## src/rtl/col_ro_pkg.sv

```systemverilog
// Shared defaults and packet layout for the column readout arbiter.
// Optional round-robin arbitration is selected with COL_RR_ARB_EN.
package col_ro_pkg;

  localparam int DEF_N_SP   = 2;
  localparam int DEF_DATA_W = 25;
  localparam int PKT_CNT_W  = 16;
  localparam int MAX_ADDR_W = 4;

  // Packet layout at default payload width; addr sized for the largest column.
  typedef struct packed {
    logic [MAX_ADDR_W-1:0] addr;
    logic [DEF_DATA_W-1:0] payload;
  } col_pkt_t;

endpackage

```

## src/rtl/col_ro_fifo.sv

```systemverilog
// Synchronous FIFO with level output; a push into a full FIFO is accepted when a pop happens at the same edge.
// When empty, head_data keeps showing the last head value (0 after reset).
module col_ro_fifo #(
  parameter int WIDTH = 27,
  parameter int DEPTH = 4
) (
  input  logic                     clk,
  input  logic                     rst_n,
  input  logic                     clr,
  input  logic                     push,
  input  logic [WIDTH-1:0]         push_data,
  input  logic                     pop,
  output logic [WIDTH-1:0]         head_data,
  output logic                     head_valid,
  output logic                     full,
  output logic [$clog2(DEPTH):0]   level
);

  localparam int PTR_W = $clog2(DEPTH);
  localparam int LVL_W = PTR_W + 1;

  logic [WIDTH-1:0] mem [DEPTH];
  logic [PTR_W-1:0] rd_ptr;
  logic [PTR_W-1:0] wr_ptr;
  logic [WIDTH-1:0] hold_q;
  logic             do_push;
  logic             do_pop;

  assign head_valid = (level != '0);
  assign full       = (level == LVL_W'(DEPTH));
  assign do_pop     = pop && head_valid && !clr;
  assign do_push    = push && (!full || do_pop) && !clr;
  assign head_data  = head_valid ? mem[rd_ptr] : hold_q;

  always_ff @(posedge clk or negedge rst_n) begin
    if (!rst_n) begin
      rd_ptr <= '0;
      wr_ptr <= '0;
      level  <= '0;
      hold_q <= '0;
      for (int i = 0; i < DEPTH; i++) begin
        mem[i] <= '0;
      end
    end else if (clr) begin
      rd_ptr <= '0;
      wr_ptr <= '0;
      level  <= '0;
    end else begin
      if (head_valid) begin
        hold_q <= mem[rd_ptr];
      end
      if (do_push) begin
        mem[wr_ptr] <= push_data;
        wr_ptr      <= wr_ptr + PTR_W'(1);
      end
      if (do_pop) begin
        rd_ptr <= rd_ptr + PTR_W'(1);
      end
      unique case ({do_push, do_pop})
        2'b10:   level <= level + LVL_W'(1);
        2'b01:   level <= level - LVL_W'(1);
        default: level <= level;
      endcase
    end
  end

endmodule

```

## src/rtl/column_readout_arbiter.sv

```systemverilog
// Arbitrates N_SP super-pixel packets into an output FIFO tagged with super-pixel address; counts delivered packets.
// Fixed lowest-index priority by default, round-robin when COL_RR_ARB_EN is defined.
module column_readout_arbiter
  import col_ro_pkg::*;
#(
  parameter  int N_SP       = DEF_N_SP,
  parameter  int DATA_W     = DEF_DATA_W,
  parameter  int FIFO_DEPTH = 4,
  localparam int ADDR_W     = $clog2(N_SP),
  localparam int LVL_W      = $clog2(FIFO_DEPTH) + 1
) (
  input  logic                     clk_40MHz,
  input  logic                     rst_n,
  input  logic                     clr,
  input  logic [N_SP-1:0]          sp_valid,
  input  logic [N_SP*DATA_W-1:0]   sp_data,
  output logic [N_SP-1:0]          sp_ack,
  output logic                     col_valid,
  input  logic                     col_ready,
  output logic [ADDR_W+DATA_W-1:0] col_data,
  output logic [LVL_W-1:0]         fifo_level,
  output logic [PKT_CNT_W-1:0]     pkt_cnt
);

  typedef struct packed {
    logic [ADDR_W-1:0] addr;
    logic [DATA_W-1:0] payload;
  } pkt_t;

  logic [N_SP-1:0]   req;
  logic [DATA_W-1:0] slot_data [N_SP];
  logic              pop;
  logic              push;
  logic              fifo_full;
  logic [ADDR_W-1:0] gnt_idx;
  logic              gnt_found;
  pkt_t              wr_pkt;

  for (genvar i = 0; i < N_SP; i++) begin : g_unpack
    assign slot_data[i] = sp_data[i*DATA_W +: DATA_W];
  end

  // Requests are masked during clear and while reset is asserted so no ack escapes.
  assign req  = (clr || !rst_n) ? '0 : sp_valid;
  assign pop  = col_valid && col_ready;
  assign push = gnt_found && (!fifo_full || pop);

`ifdef COL_RR_ARB_EN
  logic [ADDR_W-1:0] rr_ptr;
  logic [ADDR_W:0]   cand;

  always_comb begin
    gnt_idx   = '0;
    gnt_found = 1'b0;
    cand      = '0;
    for (int k = 0; k < N_SP; k++) begin
      cand = {1'b0, rr_ptr} + (ADDR_W+1)'(k);
      if (cand >= (ADDR_W+1)'(N_SP)) begin
        cand = cand - (ADDR_W+1)'(N_SP);
      end
      if (!gnt_found && req[cand[ADDR_W-1:0]]) begin
        gnt_found = 1'b1;
        gnt_idx   = cand[ADDR_W-1:0];
      end
    end
  end

  always_ff @(posedge clk_40MHz or negedge rst_n) begin
    if (!rst_n) begin
      rr_ptr <= '0;
    end else if (clr) begin
      rr_ptr <= '0;
    end else if (push) begin
      rr_ptr <= (gnt_idx == ADDR_W'(N_SP-1)) ? '0 : gnt_idx + ADDR_W'(1);
    end
  end
`else
  // Scan downward so the lowest requesting index is the last one written.
  always_comb begin
    gnt_idx   = '0;
    gnt_found = 1'b0;
    for (int k = N_SP-1; k >= 0; k--) begin
      if (req[k]) begin
        gnt_found = 1'b1;
        gnt_idx   = ADDR_W'(k);
      end
    end
  end
`endif

  always_comb begin
    sp_ack = '0;
    if (push) begin
      sp_ack[gnt_idx] = 1'b1;
    end
  end

  assign wr_pkt = '{addr: gnt_idx, payload: slot_data[gnt_idx]};

  col_ro_fifo #(
    .WIDTH (ADDR_W + DATA_W),
    .DEPTH (FIFO_DEPTH)
  ) u_fifo (
    .clk        (clk_40MHz),
    .rst_n      (rst_n),
    .clr        (clr),
    .push       (push),
    .push_data  (wr_pkt),
    .pop        (pop),
    .head_data  (col_data),
    .head_valid (col_valid),
    .full       (fifo_full),
    .level      (fifo_level)
  );

  always_ff @(posedge clk_40MHz or negedge rst_n) begin
    if (!rst_n) begin
      pkt_cnt <= '0;
    end else if (clr) begin
      pkt_cnt <= '0;
    end else if (pop && (pkt_cnt != '1)) begin
      pkt_cnt <= pkt_cnt + PKT_CNT_W'(1);
    end
  end

endmodule

```

## config.mk

```make
export PLATFORM = ihp-sg13g2
export DESIGN_NAME = column_readout_arbiter
export DESIGN_NICKNAME = d
export VERILOG_FILES = /design/src/rtl/col_ro_pkg.sv /design/src/rtl/col_ro_fifo.sv /design/src/rtl/column_readout_arbiter.sv
export SDC_FILE = /design/constraint.sdc
export NUM_CORES = 1
export LEC_CHECK = 0
export ABC_AREA = 0
export CORE_MARGIN = 22
export CORE_UTILIZATION = 40
export DETAILED_ROUTE_END_ITERATION = 10
export DONT_BUFFER_PORTS = 1
export PLACE_DENSITY_LB_ADDON = 0.08
export SETUP_SLACK_MARGIN = 0.1
export SLEW_MARGIN = 20
export SYNTH_ARGS = -nofsm -noshare
export SYNTH_HDL_FRONTEND = slang
export SYNTH_SLANG_ARGS = --single-unit
```

## constraint.sdc

```tcl
create_clock -name clk_40MHz -period 1.1 [get_ports clk_40MHz]
set_input_delay 0.11 -clock clk_40MHz [delete_from_list [all_inputs] [get_ports clk_40MHz]]
set_output_delay 0.11 -clock clk_40MHz [all_outputs]
set_load 0.01 [all_outputs]
```

# Word level (Yosys, flattened, before mapping)
# Index checks and enable logic that the tools add are counted.
word_totals:
  regBits: 153
  input_bits: 56
  out_inout_bits: 48
  elab_cells: 74
classes:
  n_addsub: 5
  n_lt_le_gt_ge: 6
  eq_ne: 4
  n_mux: 25
  n_bitwise: 4
  reduce_logical: 21
op_table:
  columns: ["cell", "count"]
  rows:
  - ["$bwmux 104", 1]
  - ["$mux 26", 4]
  - ["$mux 25", 3]
  - ["$bmux 26 s2", 1]
  - ["$demux 26 s2", 1]
  - ["$mux 16", 2]
  - ["$add 16x1->16 const B", 1]
  - ["$ne 16x16->1 const B", 1]
  - ["$mux 2", 6]
  - ["$logic_and 1x1->1", 9]
  - ["$ge 3x3->1 const B", 2]
  - ["$not 2->3", 2]
  - ["$pmux 3 s2", 1]
  - ["$reduce_bool 2->1", 3]
  - ["$reduce_bool 3->1", 2]
  - ["$add 2x1->2 const B", 2]
  - ["$mux 1", 4]
  - ["$add 3x1->3 const B", 1]
  - ["$eq 3x3->1 const B", 1]
  - ["$logic_not 1->1", 3]
  - ["$logic_or 1x1->1", 3]
  - ["$lt 3x1->1 const B", 1]
  - ["$mux 3", 1]
  - ["$sub 3x1->3 const B", 1]
  - ["9 further kinds", 9]

# Logic depth before layout (Yosys ltp)
# Gate-level depths: netlist of run 1.
logic_depth:
  depth_word: 11
  ltp_mapped: 8

# Cells and area by module
# A second synthesis of run 1 with hierarchy kept.
unflattened:
  hier_cells: 533
  area_unflattened_um2: 13965.4
modules_own_cells:
  columns: ["module", "n_inst", "cells_per_inst", "area_per_inst_um2", "seq_area_each_um2"]
  rows:
  - ["col_ro_fifo", 1, 396, 11797.2, 6711.5]
  - ["column_readout_arbiter", 1, 137, 2168.2, 783.8]

# Worst setup path after synthesis of run 1
# No wires, ideal clock.
synth_path:
  path_type: "register to register"
  startpoint: "reg pkt_cnt[2]"
  endpoint: "reg pkt_cnt[14]"
  setup_ps: 118
  arrival_time_ps: 1087
  required_time_ps: 982
  slack_ps: -104
  path_stages_with_launch: 6
  path_buffers: 0
  cell_sequence: "dfrbpq_1 -> nand3_1 -> nor4_1 -> nor2b_1 -> a21o_1 -> and3_1"
synth_between:
  elab_chain_len: 3
  word_cells_on_any_way: 6
  classes_between: "add/sub (1); eq/ne (1); mux (2); reduce/logical (2)"
synth_rtl:
  columns: ["item", "line", "source"]
  rows:
  - ["start: declaration", "column_readout_arbiter.sv:22", "output logic [PKT_CNT_W-1:0] pkt_cnt"]
  - ["start signal: assignment", "column_readout_arbiter.sv:122", "pkt_cnt <= pkt_cnt + PKT_CNT_W'(1);"]
  - ["$add 16x1->16 / $ne 16x16->1 (equally long branches)", "column_readout_arbiter.sv:122, column_readout_arbiter.sv:121", null]
  - ["$mux 16 / $logic_and 1x1->1 (equally long branches)", "column_readout_arbiter.sv:121", "end else if (pop && (pkt_cnt != '1)) begin"]
  - ["$mux 16 / $reduce_bool 2->1 (equally long branches)", null, null]
# Parallel ways exist; a longest one is shown, timed or not. The select of a mux whose other input is x is not followed.
# A chain may end at the register's enable or synchronous reset.

# Final worst setup path of run 1
layout_path:
  startpoint: "reg u_fifo.level[1]"
  endpoint: "out col_data[24]"
layout_between:
  elab_chain_len: 2
layout_rtl:
  columns: ["item", "line", "source"]
  rows:
  - ["start: declaration", "col_ro_fifo.sv:16", "output logic [$clog2(DEPTH):0] level"]
  - ["start signal: assignment", "col_ro_fifo.sv:60", "2'b10: level <= level + LVL_W'(1);"]
  - ["start signal: assignment", "col_ro_fifo.sv:61", "2'b01: level <= level - LVL_W'(1);"]
  - ["start signal: assignment", "col_ro_fifo.sv:62", "default: level <= level;"]
  - ["$reduce_bool 3->1", "col_ro_fifo.sv:29", "assign head_valid = (level != '0);"]
  - ["$mux 26", "col_ro_fifo.sv:33", "assign head_data = head_valid ? mem[rd_ptr] : hold_q;"]
  - ["end: declaration", "column_readout_arbiter.sv:20", "output logic [ADDR_W+DATA_W-1:0] col_data,"]
# No other way between the ends.

==> summary.md, run 1 <==
| Metric | Value |
|---|---|
| Status | `complete, but fails checks` |
| Failing checks | `negative hold slack, max-fanout violations, negative setup slack` |
| Average wire per cell in the routed design | `~37 µm` |
| R2R Path Start | `u_fifo.level[0]` |
| DRT iter0 DRCs | `118` |
| Initial core utilization | `0.4040` |
| Share of layout cells above drive strength 1 | `0.2885` |
| Worst setup SP type | `register` |
| Fillers | `1662` |
| Yosys top cell area share | `0.5591` |
| CTS Buf Count | `roughly 50` |
| HP Class | `input port to async pin` |
| Antenna Cells | `0` |
| Reg2reg path depth | `13` |
| Min Tclk post-route | `1286 ps` |
| Metal4 wire len | `222 µm` |
| Period utilization | `1.169` |
| Avg Cell Area, Syn | `26.34 µm²` |
| Largest cells by area after synthesis | `dfrbpq_1, mux2_1, mux4_1, buf_16, o21ai_1` |
| Port Buf Inserts | `0` |
| Tot Pwr | `17.78 mW` |
| Tap cells | `0` |
| Max VDD drop | `around 9.5 mV` |
| Initial antenna violation count | `0` |
| CP Max Fanout | `5` |
| Clock Sinks | `153` |
| CTS root buf | `buf_8` |
| Unrepaired setup endpoints after global routing | `true` |
| Synth warn | `1` |
| Max-cap violations | `0` |
| Total Wirelength | `26120 µm` |
| Area delta synth->final | `34.01%` |
| Tot GR Track Use | `0.06731` |
| Setup Skew | `18.13 ps` |
| Worst skew pair latency | `380 ps` |
| R2r endpoint | `u_fifo.wr_ptr[1]` |
| Gate Count Post-Synth | `509` |
| Final worst setup slack | `-186.0 ps` |
| Die X-Extent | `227.1 µm` |
| Crit path arrival time | `about 1200 ps` |
| GPL Wtd Cong | `~0.53` |
| Row count | `48` |
| Final setup fails | `143` |
| First-pass detailed-route iteration total | `4` |
| Bufs on Longest Clock Path | `3` |
| Setup slack, reg-to-reg | `-80 ps` |
| I/O Pins | `104` |
| Full die area | `0.05156 mm²` |
| Die height | `around 230 µm` |
| P_leak | `1135 nW` |
| Largest net degree at the start of global routing | `155` |
| Fin. Hold Viols | `103` |
| Wl on Metal2 | `13810 µm` |
| Multi-input gate area | `0.005498 mm²` |
| Fin nets | `approximately 760` |
| First-pass GRT wire length | `38900 µm` |
| Gr ovfl total | `0` |
| Ys flop type | `dfrbpq_1` |
| CP endpoint kind | `output port` |
| Core Util, Final | `0.5414` |
| Syn Std Cell Area | `roughly 0.013 mm²` |
| Number of global-route vias before repair | `5286` |
| Via-to-Cell Ratio | `around 6.4` |
| FF+latch count, synth | `153` |
| Final ANT Viol Nets | `0` |
| # DRC | `0` |
| Crit path required time | `about 990 ps` |
| Metal3 Routed Length | `12070 µm` |
| Fin area | `between 0.015 and 0.02 mm²` |
| Htree depth | `5` |
| Biggest area consumer among synthesized cells | `dfrbpq_1` |
| Max-fanout violation count | `2` |
| Pre-CTS setup slack | `-237.2 ps` |
| Vias after detailed routing | `4570` |
| Pwr dens | `989.8 mW/mm²` |
| CTS tree | `done` |
| Worst Path Class, Setup | `register to output port` |
| Slew @ Worst Pin | `272.1 ps` |
| Hold WS | `-111.5 ps` |
| Area of the core | `roughly 0.033 mm²` |
| Top-count cell post-synth | `mux2_1` |
| Final HPWL DP | `between 15000 and 20000 µm` |
| Register Area | `0.007519 mm²` |
| Synth cell count leaders | `mux2_1, dfrbpq_1, mux4_1` |
| Sequential share of the synthesized area | `0.5591` |
| Post-synthesis cell type count | `32` |
| Slew headroom | `0.8915` |
| Synth Net Count | `565` |
| F_max | `~780 MHz` |
| Area after DPL | `0.01417 mm²` |
| Final Max Tran Viols | `0` |
| Clock-pin slew on the worst setup and hold paths | `30 ps` |
-- sequential cells by signal, summed over array words and instances (netlist names) --
signal         flops
pkt_cnt           16
u_fifo.hold_q     26
u_fifo.level       3
u_fifo.mem       104
u_fifo.rd_ptr      2
u_fifo.wr_ptr      2
-- per-layer routing --
layer   global-route usage  vias to the layer above  part of all wire
Metal1                   -                     2423                 -
Metal5                   0                        -           0.00057
Metal3              0.1146                       36              0.46
Metal4           0.0006007                        2            0.0085
Metal2              0.1588                     2109              0.53
-- placed cells by master, fill, tap and decap left out, types with 7 or more instances in the layout --
master         synthesis  routed
mux2_1               181     169
dfrbpq_1             153     140
buf_8                  3      72
buf_1                 10      52
buf_16                 4      42
dlygate4sd3_1          0      32
buf_2                 13      28
mux4_1                26      26
o21ai_1               19      19
inv_1                  7      13
dfrbpq_2               0      13
mux2_2                 0      12
nand2_2                0      10
xor2_1                10      10
nand3_1                8       8
nor2_1                11       7
nand4_1                7       7
nand2_1               17       7
xnor2_1                7       7
buf_4                  5       7
-- metrics by stage --
step | setup TNS [ps] | cells
after detailed placement | -22270 | 565
final | -9650 | 714
after floorplan | 0 | 509
after global placement | -14040 | 565
after CTS | -10700 | 678
after global routing | -14760 | 714
-- cells by family after synthesis --
kind of cell,synth area share
multiplexers,0.3189
flip-flops,0.5591
AND/OR/NAND/NOR,0.04304
buffers and inverters,0.04128
AO/OA/AOI/OAI,0.01922
XOR/XNOR,0.01841
-- worst max-delay path by stage --
stage                     cells after the start              to       startpoint
after floorplan                               8  u_fifo.mem[10]              clr
after global placement                        7  u_fifo.mem[37]            rst_n
after detailed placement                      8  u_fifo.mem[43]            rst_n
after CTS                                     5    col_data[24]  u_fifo.level[2]
after global routing                          5    col_data[24]  u_fifo.level[1]
final                                         5    col_data[24]  u_fifo.level[1]
-- worst max-delay path: stages (launching register included) --
cell and delay, ps:
dfrbpq_2 180, nor3_2 130, buf_2 130, buf_8 90
buf_1 70, mux2_2 210
-- power by group --
| part | switching (mW) | internal [mW] |
|---|---|---|
| Clock | 1.93 | 4.35 |
| Combinational | 0.690 | 1.34 |
| Sequential | 0.375 | 9.09 |
-- layout make-up --
class,instances,area share
clock inverters,7,0.002121
inverters,7,0.002828
clock buffers,51,0.08454
flip-flops and latches,153,0.4185
repair buffers,182,0.1859
multi-input cells,314,0.3060
-- timing repair --
item                                   in CTS  in global routing
endpoints found under the hold margin      43                 32
gates resized for setup                    88                 52
pin swaps                                  22                 22
hold buffers                               13                 19
setup endpoints to repair                 174                159
setup buffers                              42                 13
(Power assumes the default switching activity.)
==> run 2: changes to the inputs <==
- ABC_AREA: 0 -> 1
==> summary.md, run 2 <==
| Metric | Value |
|---|---|
| Status | `complete, but fails checks` |
| Failing checks | `negative hold slack, max-fanout violations, negative setup slack` |
| Final ANT Viol Nets | `0` |
| Hold WS | `-111.1 ps` |
| Buffers plus inverters on the worst setup path | `8` |
| Area delta synth->final | `41.88%` |
| # DRC | `0` |
| Max-fanout violation count | `2` |
| Top-count cell post-synth | `dfrbpq_1` |
| Worst skew pair latency | `around 370 ps` |
| R2R Path Start | `u_fifo.level[0]` |
| Min Tclk post-route | `about 1600 ps` |
| Pwr dens | `1170 mW/mm²` |
| P_leak | `1092 nW` |
| Worst setup SP type | `register` |
| Grt peak-use layer | `Metal2` |
| Final Max Tran Viols | `0` |
| Finished Layout Cells | `1129` |
| Reg2reg path depth | `17` |
| Metal3 Track Usage GR | `0.1191` |
| Core Util, Final | `0.5716` |
| Share of layout cells above drive strength 1 | `0.3144` |
| Max reg flops | `around 100` |
| Clock Sinks | `153` |
| Fillers | `1835` |
| Final HPWL DP | `20020 µm` |
| Synth Net Count | `904` |
| Synth cell count leaders | `dfrbpq_1, o21ai_1, inv_1` |
| Tap cells | `0` |
| Antenna Cells | `0` |
| First-pass detailed-route iteration total | `5` |
| Setup slack, reg-to-reg | `-450 ps` |
| Metal4 GRT Util | `0` |
| Setup Skew | `4.883 ps` |
| Crit path arrival time | `1450 ps` |
| CP delay by family, top | `buffers and inverters` |
| Gr ovfl total | `0` |
| Total Wirelength | `30030 µm` |
| GPL Wtd Cong | `approximately 0.5` |
| Slew @ Worst Pin | `between 800 and 900 ps` |
| Initial antenna violation count | `0` |
| Final setup fails | `180` |
| Fin nets | `between 1000 and 1500` |
| Commonest non-fill, non-tap cell in the layout | `dfrbpq_1` |
| Largest net degree at the start of global routing | `155` |
| CP Max Fanout | `3` |
| CP peak stage delay | `between 150 and 200 ps` |
| F_max | `639.8 MHz` |
| Via-to-Cell Ratio | `between 5 and 6` |
| Period utilization | `1.421` |
| Die height | `230.2 µm` |
| First-pass GRT wire length | `45480 µm` |
| Gate Count Post-Synth | `between 800 and 900` |
| Avg Cell Area, Syn | `between 15 and 20 µm²` |
| Port Buf Inserts | `0` |
| DRT iter0 DRCs | `330` |
| Average wire per cell in the routed design | `around 27 µm` |
| Placed insts | `964` |
| Largest cells by area after synthesis | `dfrbpq_1, mux2_1, o21ai_1, nand2_1, a21oi_1` |
| Syn Std Cell Area | `~0.014 mm²` |
| Tot GR Track Use | `0.07415` |
| Max VDD drop | `20.85 mV` |
| I/O Pins | `104` |
| Post-synthesis cell type count | `20` |
| Ys flop type | `dfrbpq_1` |
| Initial core utilization | `0.4029` |
| FF+latch count, synth | `153` |
| Synth warn | `1` |
| Final worst setup slack | `-463.1 ps` |
| Global-route track usage on Metal2 | `0.1846` |
| R2r endpoint | `u_fifo.hold_q[16]` |
| Slew headroom | `0.6678` |
| Unrepaired setup endpoints after global routing | `true` |
| Biggest area consumer among synthesized cells | `dfrbpq_1` |
| Full die area | `0.05297 mm²` |
| Reg with most FFs | `u_fifo.mem` |
| Commonest cells after routing, fill and taps aside | `dfrbpq_1, buf_1, o21ai_1` |
| CP max stage cell | `dfrbpq_2` |
| Vias after detailed routing | `6644` |
| Metal3 Routed Length | `13310 µm` |
| Die X-Extent | `230.2 µm` |
| Htree depth | `5` |
| CTS root buf | `buf_8` |
| Sequential share of the synthesized area | `0.5407` |
| Crit path required time | `roughly 1000 ps` |
| CTS tree | `done` |
| Yosys top cell area share | `0.5407` |
| Worst path cell trace | `nor2_2, buf_1, inv_2, nor2_2, buf_1, buf_2, buf_8, inv_8, buf_16, o21ai_1, buf_2` |
| Area of the core | `between 0.03 and 0.04 mm²` |
| CTS Buf Count | `49` |
| Clock-pin slew on the worst setup and hold paths | `30 ps` |
| Largest registers | `u_fifo.mem: 104 flops, u_fifo.hold_q: 26 flops, pkt_cnt: 16 flops` |
| Max-cap violations | `0` |
| Row count | `49` |
| Worst Path Class, Setup | `register to output port` |
| Metal4 wire len | `491 µm` |
| CP endpoint kind | `output port` |
| HP Class | `input port to async pin` |
| Wl on Metal2 | `16230 µm` |
| Number of global-route vias before repair | `6857` |
| Bufs on Longest Clock Path | `3` |
| Fin. Hold Viols | `117` |
==> run 2: per-layer routing <==
metal / share of wire / vias up
Metal3: 0.44 / 89
Metal1: - / 3480
Metal5: 0 / -
Metal4: 0.016 / 0
Metal2: 0.54 / 3075
==> run 2: kinds of logic after synthesis <==
| logic type | share of synthesized area |
|---|---|
| simple gates | 0.1380 |
| compound gates | 0.1465 |
| buf+inv | 0.07658 |
| flops | 0.5407 |
| mux | 0.09817 |
==> run 2: worst max-delay path by stage <==
| stage | startpoint | to | slack, ps | depth (start not counted) |
|---|---|---|---|---|
| floorplan | pkt_cnt[0] | pkt_cnt[9] | -390 | 12 |
| finish | u_fifo.level[0] | col_data[25] | -460 | 11 |
| global route | u_fifo.level[0] | col_data[25] | -560 | 11 |
| global placement | rst_n | u_fifo.mem[94] | -420 | 7 |
| CTS | u_fifo.level[1] | col_data[20] | -350 | 9 |
| detailed placement | rst_n | u_fifo.mem[88] | -450 | 8 |
==> run 2: power by group <==
part | internal (mW) | total [mW] | switching [mW]
sequential | 9.50 | 9.83 | 0.331
combinational | 3.60 | 6.87 | 3.27
clock | 4.36 | 6.33 | 1.96
total | 17.5 | 23.0 | 5.56
==> run 2: metrics by stage <==
stage                     setup slack [ps]  hold slack (ps)  setup TNS (ps)  total power, mW  area, µm²
after floorplan                     -386.7            207.0           -6363            12.70      14500
after global placement              -418.0            194.7          -40050            14.25      15380
after detailed placement            -446.5            193.0          -45460            14.31      15380
after CTS                           -355.0           -105.5          -27540            22.12      18450
after global routing                -556.5            5.480          -57230            24.10      19670
final                               -463.1           -111.1          -44180            23.02      19670
==> run 2: repair_timing <==
item	in CTS	in global routing
setup buffers	60	30
hold endpoints to repair	78	30
pin swaps	38	49
endpoints found under the setup margin	179	182
gates resized for setup	121	122
gates cloned	0	0
hold buffers	11	2
==> run 2: cell type report <==
type,instances,area (µm²),area share
flip-flops and latches,153,7510,0.3818
multi-input cells,530,5880,0.2990
clock inverters,7,38.10,0.001937
clock buffers,52,1526,0.07758
repair buffers,280,4106,0.2088
inverters,107,607.8,0.03090
